## src/rtl/alu_pkg.sv

```systemverilog
// Shared opcode encoding and status-flag bit positions for the ALU.
// The flag vector is packed {N,Z,C,V} from bit 3 down to bit 0.
package alu_pkg;

  typedef enum logic [3:0] {
    OP_JMP = 4'h0,
    OP_ADD = 4'h1,
    OP_SUB = 4'h2,
    OP_LSL = 4'h3,
    OP_LSR = 4'h4,
    OP_AND = 4'h5,
    OP_OR  = 4'h6,
    OP_XOR = 4'h7,
    OP_LD  = 4'h8,
    OP_ST  = 4'h9,
    OP_MOV = 4'hA,
    OP_BEQ = 4'hB,
    OP_BNE = 4'hC,
    OP_BLT = 4'hD,
    OP_BGT = 4'hE,
    OP_CMP = 4'hF
  } opcode_e;

  localparam int FLAG_N = 3;
  localparam int FLAG_Z = 2;
  localparam int FLAG_C = 1;
  localparam int FLAG_V = 0;

  // Jumps and branches only read the flags; every other opcode may write them.
  function automatic logic writes_flags(input opcode_e op);
    return !(op inside {OP_JMP, OP_BEQ, OP_BNE, OP_BLT, OP_BGT});
  endfunction

endpackage

```

## src/rtl/alu_shifter.sv

```systemverilog
// Combinational zero-fill logical shifter with a carry of the last bit shifted out.
// WIDTH must be a power of two so the in-range amount is the low log2(WIDTH) bits.
module alu_shifter #(
  parameter int WIDTH = 16
) (
  input  logic [WIDTH-1:0] data,
  input  logic [WIDTH-1:0] amount,
  input  logic             direction,
  output logic [WIDTH-1:0] result,
  output logic             carry
);

  localparam int SW = $clog2(WIDTH);

  logic          over;
  logic [SW-1:0] sh;
  logic [WIDTH:0] ext_l;
  logic [WIDTH:0] ext_r;

  assign over = |amount[WIDTH-1:SW];
  assign sh   = amount[SW-1:0];

  // One spare bit beside the data catches the last bit shifted out; a shift
  // of zero leaves that spare bit at 0, so carry is 0 with no special case.
  assign ext_l = {1'b0, data} << sh;
  assign ext_r = {data, 1'b0} >> sh;

  // NOTE: every output gets a default first so no path can infer a latch.
  always_comb begin
    result = '0;
    carry  = 1'b0;
    if (!over) begin
      if (direction) begin
        result = ext_r[WIDTH:1];
        carry  = ext_r[0];
      end else begin
        result = ext_l[WIDTH-1:0];
        carry  = ext_l[WIDTH];
      end
    end
  end

endmodule

```

## src/rtl/alu.sv

```systemverilog
// Single-cycle ALU: combinational result/flag mux followed by one output register
// stage holding Q and flag_out, cleared asynchronously by rst.
module alu
  import alu_pkg::*;
#(
  parameter int WIDTH = 16
) (
  input  logic             clk,
  input  logic             rst,
  input  logic [3:0]       func,
  input  logic [WIDTH-1:0] OP0,
  input  logic [WIDTH-1:0] OP1,
  input  logic             flag_en,
  input  logic [3:0]       flag_in,
  output logic [WIDTH-1:0] Q,
  output logic [3:0]       flag_out
);

  opcode_e          op;
  logic [WIDTH:0]   sum;
  logic [WIDTH:0]   diff;
  logic [WIDTH-1:0] sh_result;
  logic             sh_carry;
  logic             taken;
  logic [WIDTH-1:0] result;
  logic             c_flag;
  logic             v_flag;
  logic [3:0]       flags_next;

  assign op   = opcode_e'(func);
  assign sum  = {1'b0, OP0} + {1'b0, OP1};
  assign diff = {1'b0, OP0} - {1'b0, OP1};

  alu_shifter #(.WIDTH(WIDTH)) u_shifter (
    .data      (OP0),
    .amount    (OP1),
    .direction (op == OP_LSR),
    .result    (sh_result),
    .carry     (sh_carry)
  );

  always_comb begin
    unique case (op)
      OP_BEQ:  taken = flag_in[FLAG_Z];
      OP_BNE:  taken = !flag_in[FLAG_Z];
      OP_BLT:  taken = flag_in[FLAG_N] ^ flag_in[FLAG_V];
      OP_BGT:  taken = !flag_in[FLAG_Z] && (flag_in[FLAG_N] == flag_in[FLAG_V]);
      default: taken = 1'b0;
    endcase
  end

  always_comb begin
    result = '0;
    c_flag = 1'b0;
    v_flag = 1'b0;
    unique case (op)
      OP_JMP: result = OP0;
      OP_ADD: begin
        result = sum[WIDTH-1:0];
        c_flag = sum[WIDTH];
        v_flag = (OP0[WIDTH-1] == OP1[WIDTH-1]) && (sum[WIDTH-1] != OP0[WIDTH-1]);
      end
      // The extra top bit of the widened difference is the unsigned borrow.
      OP_SUB, OP_CMP: begin
        result = diff[WIDTH-1:0];
        c_flag = diff[WIDTH];
        v_flag = (OP0[WIDTH-1] != OP1[WIDTH-1]) && (diff[WIDTH-1] != OP0[WIDTH-1]);
      end
      OP_LSL, OP_LSR: begin
        result = sh_result;
        c_flag = sh_carry;
      end
      OP_AND:        result = OP0 & OP1;
      OP_OR:         result = OP0 | OP1;
      OP_XOR:        result = OP0 ^ OP1;
      OP_LD, OP_ST:  result = sum[WIDTH-1:0];
      OP_MOV:        result = OP1;
      OP_BEQ, OP_BNE, OP_BLT, OP_BGT: result = {{(WIDTH-1){1'b0}}, taken};
    endcase
  end

  always_comb begin
    flags_next = flag_in;
    if (flag_en && writes_flags(op)) begin
      flags_next[FLAG_N] = result[WIDTH-1];
      flags_next[FLAG_Z] = (result == '0);
      flags_next[FLAG_C] = c_flag;
      flags_next[FLAG_V] = v_flag;
    end
  end

  // NOTE: registered state uses non-blocking assignments so every flop samples
  // pre-edge values regardless of process ordering.
  always_ff @(posedge clk or posedge rst) begin
    if (rst) begin
      Q        <= '0;
      flag_out <= '0;
    end else begin
      Q        <= result;
      flag_out <= flags_next;
    end
  end

endmodule

```

## config.mk

```make
export PLATFORM = asap7
export DESIGN_NAME = alu
export DESIGN_NICKNAME = d
export VERILOG_FILES = /design/src/rtl/alu_pkg.sv /design/src/rtl/alu_shifter.sv /design/src/rtl/alu.sv
export SDC_FILE = /design/constraint.sdc
export NUM_CORES = 1
export LEC_CHECK = 0
export ABC_AREA = 1
export BUFFER_PORTS_ARGS = -buffer_cell BUFx2_ASAP7_75t_R
export CORE_AREA = 1.5 1.5 14.4 14.6
export CORNER = TC
export CTS_CLUSTER_DIAMETER = 5
export DETAILED_ROUTE_END_ITERATION = 8
export DIE_AREA = 0 0 15.9 16.1
export GPL_TIMING_DRIVEN = 0
export PLACE_DENSITY = 0.81
export REMOVE_ABC_BUFFERS = 1
export SYNTH_ARGS = -nofsm -noshare
export SYNTH_HDL_FRONTEND = slang
export SYNTH_SLANG_ARGS = --single-unit
```

## constraint.sdc

```tcl
# times in ps, capacitances in fF
create_clock -name clk -period 670 [get_ports clk]
set_input_delay 100.5 -clock clk [delete_from_list [all_inputs] [get_ports clk]]
set_output_delay 100.5 -clock clk [all_outputs]
set_load 0.5 [all_outputs]
```

-- Word-level counts from Yosys, hierarchy flattened
Cells that the tools add are included.
- bits in registers: 20
- input port bits: 43
- word-level logic and storage cells: 53
- add/sub/neg operators: 2
- multiplexer cells: 9
- equality and inequality tests: 20
- bitwise logic cells: 4
- reduce and logical (&&, ||, !) cells: 14
- shifts and indexed selects: 2
- operator list (kind ; number):
    $pmux W16 S9 ; 1
    $eq A4 B4 Y1 const B ; 8
    $mux W16 ; 2
    $add A16 B16 Y17 ; 1
    $shl A16 B4 Y17 ; 1
    $shr A17 B4 Y17 ; 1
    $sub A16 B16 Y17 ; 1
    $and A16 B16 Y16 ; 1
    $eq A4 B3 Y1 const B ; 4
    $logic_not A16 Y1 ; 1
    $or A16 B16 Y16 ; 1
    $xor A16 B16 Y16 ; 1
    $reduce_or A12 Y1 ; 1
    $eq A4 B2 Y1 const B ; 2
    $reduce_bool A5 Y1 ; 1
    $eq A4 B1 Y1 const B ; 1
    $logic_and A1 B1 Y1 ; 4
    $logic_not A4 Y1 ; 1
    $mux W4 ; 1
    $pmux W1 S4 ; 1
    $reduce_or A2 Y1 ; 2
    $reduce_or A4 Y1 ; 1
    $ne A1 B1 Y1 ; 3
    $pmux W1 S3 ; 1
    6 further kinds ; 9

-- Depth between registers and ports, before layout
Gate-level depths: netlist (run 1).
- depth in word-level cells: 6
- depth in mapped cells: 17
- gate-level depth less buffers: 15

-- Hierarchy
A second synthesis (run 1) with hierarchy kept.
- cell total of the unflattened synthesis: 919
- area, all modules: 94.289 um2
- modules (own cells, without submodules) (module ; sequential area each (um2) ; area each (um2) ; times used ; cells an instance):
    alu ; 7.582 ; 63.846 ; 1 ; 621
    alu_shifter ; 0.000 ; 30.443 ; 1 ; 298

-- Worst setup path before layout (run 1)
OpenSTA, ideal clock, no wires.
- path type: in2reg
- start point: input OP0[1]
- end point: register flag_out[3]
- setup slack: 192.7 ps
- arrival time: 458.5 ps
- stages: 17
- required time: 651.1 ps
- path buffers: 2
- library setup time: 18.9 ps
- cell sequence: BUFx2 -> NOR2x1 -> NOR2x1 -> AOI21x1 -> INVx1 -> AOI21x1 -> OAI21x1 -> AOI21x1 -> OA21x2 -> BUFx2 -> FAx1 -> AOI221x1 -> AND2x2 -> NAND2x1 -> NOR2x2 -> INVx3 -> AO21x2
- word-level cells in the longest chain between the ends: 5
- elaborated cells between the ends (all ways): 8
- classes of those cells: 2 x add/sub; 2 x shift; 4 x mux
- RTL lines (element ; line ; text):
    start: declaration ; alu.sv:11 ; input logic [WIDTH-1:0] OP0,
    parallel branches: the longest is 3 deep, another holds $sub A16 B16 Y17 ; n/a ;
    $pmux W16 S9 * ; alu.sv:56 ; unique case (op)
    via result[15] ; alu.sv:25 ; logic [WIDTH-1:0] result;
    $mux W4 * ; alu.sv:84 ; if (flag_en && writes_flags(op)) begin
    via flags_next[3] ; alu.sv:28 ; logic [3:0] flags_next;
    end signal: assignment ; alu.sv:100 ; flag_out <= flags_next;
    end: declaration ; alu.sv:16 ; output logic [3:0] flag_out
Mark *: on every way through the listed nets, which the timed path passes.

-- Worst setup path in the final report (run 1)
- start point: input OP1[0]
- end point: register flag_out[2]
- word-level cells in the longest chain between the ends: 6
- elaborated cells between the ends (all ways): 12
- classes of those cells: 2 x add/sub; 2 x shift; 4 x mux; 3 x bitwise; 1 x reduce/logical
- RTL lines (element ; line ; text):
    start: declaration ; alu.sv:12 ; input logic [WIDTH-1:0] OP1,
    parallel branches: the longest is 3 deep, another holds $sub A16 B16 Y17 ; n/a ;
    $pmux W16 S9 * ; alu.sv:56 ;
    via result[12] ; alu.sv:25 ;
    $logic_not A16 Y1 * ; alu.sv:86 ; flags_next[FLAG_Z] = (result == '0);
    $mux W4 * ; alu.sv:84 ;
    via flags_next[2] ; alu.sv:28 ;
Marks and branches as above.

==> impl_metrics.ini, run 1 <==
[final_layout]
drive_above_1_share = 0.200
fin_util = 0.610
layout_common_cells = 153 x NAND2x1, 124 x AOI21x1, 115 x INVx1
fillers = 947
fin_nets = 1027
final_common_cell = NAND2x1
antenna_cells = 0
finalInstanceArea_sq_um = 102
syn2layout_area_growth_pct = 3.48

[worst_setup_path]
critPathLaunch = OP1[0]
critPathKind = primary input to register
endpoint = flag_out[2]
crit_path_end_kind = register
critPathMaxFanout = 30
cp-start-kind = primary input
arrival_ps = 648
required_ps = 704

[drt]
first_pass_iters = 4
antenna_left = 0
detail_route.vias_per_cell = 7.51
drt_iter0_drc = 169
via_count = 8077
wl_um = 2340
drc_errors = 0
wl_per_cell_um = 2.17

[synth]
netlist_area_sq_um = 98.2
ys_top_cells_by_area = AOI21x1 15%, NAND2x1 14%, OAI21x1 13%
ys_seq_elements = 20
ys_seq_area_frac = 0.0772
synthCells = 950
synth_flop_cell = DFFASRHQNx1
yosys_warnings = 1
synth_top_cell_by_area = AOI21x1
ys_async_sr_fraction = 1.00
synth_top_area_frac = 0.147
avgSynthCellArea_sq_um = 0.103
synth_cell_types = 44

[global_routing]
grt_max_degree = 46
gr-total-overflow = 0
track_usage = 0.109
grt.busiest_layer = M2
grt_pass1_wl_um = 3620
grt_pass1_vias = 7135
grt_use_m2 = 0.274
use_m3 = 0.218
gr-usage-m4 = 0.0203

[die]
start_util = 0.589
core_area_sq_um = 167
fp.dieW_um = 15.9
ios = 63
rows = 48
die_area_sq_um = 256
fp.dieH_um = 16.1

[clock_tree]
cts_resized = 0
clockBufferDepth = 2
cts_setup_buffers = 0
cts_buffers = 3
path_clk_slew_ps = 22
hold_buffers = 0
cts-root-buf = BUFx4
cts_tree = done
htree_levels = 1
cts_sinks = 20

[timing]
setup_viol = 0
finalCritPeriodShare = 0.917
hold_viol = 0
fin_setup_tns_ps = 0
tightestPinTransition_ps = 263
rsz0062_at_grt = no
fmax_ghz = 1.63
drv_slew = 0
max-slew-margin-rel = 0.179
min_period_ps = 614

[place]
port_buffers = 62
hpwlAfterDp_um = 1980
place_congestion = 0.610
dpl-instance-area_sq_um = 101

[outcome]
status = complete, no violations

[power_and_ir_drop]
ir_drop_mv = 0.752
total_power_mw = 0.225
p_per_area_mw_per_mm2 = 2220
total_leakage_power_nw = 72.6

[min_path]
hold_class = primary input to register

[job]
drv_cap = 0
-- stage by stage --
step	instances	worst slack, ps	hold slack, ps
floorplan	914	188	106
global route	1076	35.0	68.3
CTS	1076	67.4	69.4
finish	1076	55.9	69.3
global placement	1072	14.4	127
detailed placement	1072	9.61	128
-- synth_stat cells (3+ instances only) --
library cell and n:
AND2x2 40, AND3x1 18, AO21x1 39, AOI21x1 124
AOI22x1 12, BUFx2 22, BUFx3 21, BUFx4f 5
BUFx6f 5, DFFASRHQNx1 20, FAx1 3, INVx1 115
INVx2 7, INVx3 4, INVx4 4, MAJx2 5
NAND2x1 153, NAND2x2 5, NAND3x1 15, NOR2x1 110
NOR2x2 5, NOR3x1 14, OA21x2 22, OA22x2 3
OAI21x1 107, OAI22x1 5, OR2x2 5, OR3x1 17
OR4x1 5, XNOR2x2 9, XOR2x2 14
-- registers in the layout (all words and copies together), names as in the netlist --
register,cells
flag_out,4
Q,16
-- worst max-delay path: stages --
cell and delay, ps:
BUFx2 65, INVx1 145, NOR2x1 43, FAx1 57
OAI21x1 27, AOI21x1 30, INVx1 16, OAI21x1 28
AND2x2 29, OAI21x1 10, NAND2x1 23, NAND3x2 15
NOR2x1 16, NAND3x1 13, OAI21x1 13
-- routing by layer --
| layer | vias to the layer above | wire length (um) |
|---|---|---|
| M3 | 542 | 1130 |
| M6 | 0 | 0 |
| M1 | 3129 | - |
| M2 | 4372 | 843 |
| M4 | 32 | 325 |
| M7 | - | 0 |
| M5 | 2 | 39 |
-- logic make-up after synthesis --
| group | after synthesis | share of synthesized area |
|---|---|---|
| buffers and inverters | 185 | 0.114 |
| flip-flops | 20 | 0.0772 |
| AND/OR/NAND/NOR | 392 | 0.383 |
| adder cells (fa/ha/maj) | 8 | 0.0129 |
| XOR/XNOR | 23 | 0.0376 |
| other | 1 | 0.000446 |
| AO/OA/AOI/OAI | 321 | 0.375 |
-- report_power, final --
| part | switching (mW) | internal, mW | total (mW) |
|---|---|---|---|
| sequential | 0.00131 | 0.0333 | 0.0346 |
| clock | 0.0106 | 0.00874 | 0.0194 |
| combinational | 0.110 | 0.0608 | 0.171 |
-- worst min path at each step --
| stage | start | end | slack (ps) | cells past startpoint |
|---|---|---|---|---|
| floorplan | flag_in[0] | flag_out[0] | 106 | 2 |
| global placement | flag_in[0] | flag_out[0] | 127 | 3 |
| detailed placement | flag_in[0] | flag_out[0] | 128 | 3 |
| CTS | flag_in[0] | flag_out[0] | 69 | 3 |
| global route | flag_in[0] | flag_out[0] | 68 | 3 |
| finish | flag_in[0] | flag_out[0] | 69 | 3 |
-- area by class of cell --
type	count	area (sq um)	share of cell area
multi-input cells	744	79.3	0.781
flip-flops and latches	20	7.58	0.0746
inverters	130	6.08	0.0599
repair buffers	62	4.52	0.0445
well taps	96	2.80	0.0276
tie cells	20	0.875	0.00861
clock buffers	3	0.306	0.00301
clock inverters	1	0.0729	0.000718
Note: power is estimated with default switching activity, not from simulation.
==> run 2, diff against run 1 <==
- BUFFER_PORTS_ARGS: -buffer_cell BUFx2_ASAP7_75t_R -> unset
- CORE_AREA: 1.5 1.5 14.4 14.6 -> 2.5 2.5 15.4 15.6
- DIE_AREA: 0 0 15.9 16.1 -> 0 0 17.9 18.1
- DONT_BUFFER_PORTS: unset -> 1
- PLACE_DENSITY: 0.81 -> 0.78
==> run 2 against run 1 <==
Effect of this change:
- clock power up 20%
- critical path type unchanged
- core utilization down 1.4 points
- total power down 8.6%
- wire length up 2.4%
- hold slack worse by 19 ps
- critical path depth down 1
==> impl_metrics.ini, run 2 (synthesis gave the netlist of run 1 again) <==
[global_routing]
grt_pass1_wl_um = 3650
gr-total-overflow = 0
grt_max_degree = 46
track_usage = 0.0871
grt_pass1_vias = 6782

[final_layout]
antenna_cells = 0
largest_register = Q
fin_nets = 965
reg.largest.list = Q (16), flag_out (4)
syn2layout_area_growth_pct = -1.08
final_common_cell = NAND2x1
layout_common_cells = 153 x NAND2x1, 124 x AOI21x1, 115 x INVx1
largest_reg_flops = 16
fin_util = 0.595
drive_above_1_share = 0.146
final_cells = 1012

[power_and_ir_drop]
total_power_mw = 0.206
p_per_area_mw_per_mm2 = 2120
total_leakage_power_nw = 68.3
ir_drop_mv = 0.608

[outcome]
status = complete, no violations

[worst_setup_path]
crit_top_cell = OAI21x1
critPathKind = primary input to register
crit_path_end_kind = register
critPathMaxFanout = 30
worst_path_max_delay_cell = INVx1
arrival_ps = 530
cp-start-kind = primary input
slowest_delay_ps = 106
required_ps = 704
critical_path.cell_chain = INVx1, NOR2x1, FAx1, OAI21x1, AOI21x1, INVx1, OAI21x1, AND2x2, OAI21x1, NAND2x1, NAND3x2, NOR2x1, NAND3x1, OAI21x1

[min_path]
hold_class = primary input to register
timing.hold.worst_path_depth = 2

[timing]
drv_slew = 0
hold_viol = 0
min_period_ps = 496
tightestPinTransition_ps = 232
rsz0062_at_grt = no
fin_setup_tns_ps = 0
max-slew-margin-rel = 0.275
setup_viol = 0
whs_ps = 50.0
fmax_ghz = 2.02
finalCritPeriodShare = 0.740

[clock_tree]
cts_tree = done
cts_sinks = 20
path_clk_slew_ps = 21
cts-root-buf = BUFx4
cts_buffers = 3
hold_buffers = 0
cts_resized = 0
clockBufferDepth = 2
cts_setup_buffers = 0
htree_levels = 1

[die]
fp.dieW_um = 17.9
die_area_sq_um = 324
rows = 47
start_util = 0.602
ios = 63
core_area_sq_um = 163
fp.dieH_um = 18.1

[drt]
via_count = 7861
first_pass_iters = 4
antenna_left = 0
detail_route.vias_per_cell = 7.77
wl_per_cell_um = 2.37
drc_errors = 0
drt_iter0_drc = 170
wl_um = 2400

[place]
dp_cells = 1008
hpwlAfterDp_um = 2030
place_congestion = 0.645
port_buffers = 0

[job]
drv_cap = 0
[run 2: cell types whose count changed in the layout (fill, tap and decap cells not counted)]
cell | previous run | this run
BUFx2 | 62 | 0
BUFx8 | 0 | 1
INVx3 | 5 | 4
[run 2: worst paths after layout]
path                            start           to  slack [ps]
min                        flag_in[0]  flag_out[0]          50
min in group asynchronous         rst         Q[5]          66
max                            OP1[0]  flag_out[2]         174
max in group asynchronous         rst        Q[12]         578
[run 2: cell type report]
class | count | area, sq um
well taps | 94 | 2.74
fillers | 920 | 66.0
flip-flops and latches | 20 | 7.58
tie cells | 20 | 0.875
clock buffers | 4 | 0.481
inverters | 130 | 6.08
multi-input cells | 744 | 79.3
[run 2: report_power, final]
part           internal, mW  switching (mW)
registers            0.0333         0.00130
logic                0.0531          0.0949
clock network        0.0131          0.0101
[run 2: worst max-delay path, delay by kind of cell]
| kind | cells | cell delay, ps |
|---|---|---|
| AO/OA/AOI/OAI | 5 | 102 |
| adder cells (fa/ha/maj) | 1 | 55 |
| buffers and inverters | 2 | 122 |
| AND/OR/NAND/NOR | 6 | 137 |
[run 2: routing by layer]
metal / vias to the layer above / wire (um) / GRT usage
M1: 3005 / - / -
M2: 4199 / 822 / 0.204
M3: 605 / 1080 / 0.163
M4: 50 / 418 / 0.0392
M5: 2 / 77 / 0.0179
M6: 0 / 0 / 0
M7: - / 0 / 0
[run 2: metrics by stage]
stage | setup slack (ps) | instance area, sq um
3_3_place_gp | 127 | 96.6
3_5_place_dp | 128 | 96.6
6_report | 174 | 97.1
4_1_cts | 185 | 97.1
5_1_grt | 162 | 97.1
2_1_floorplan | 188 | 93.9
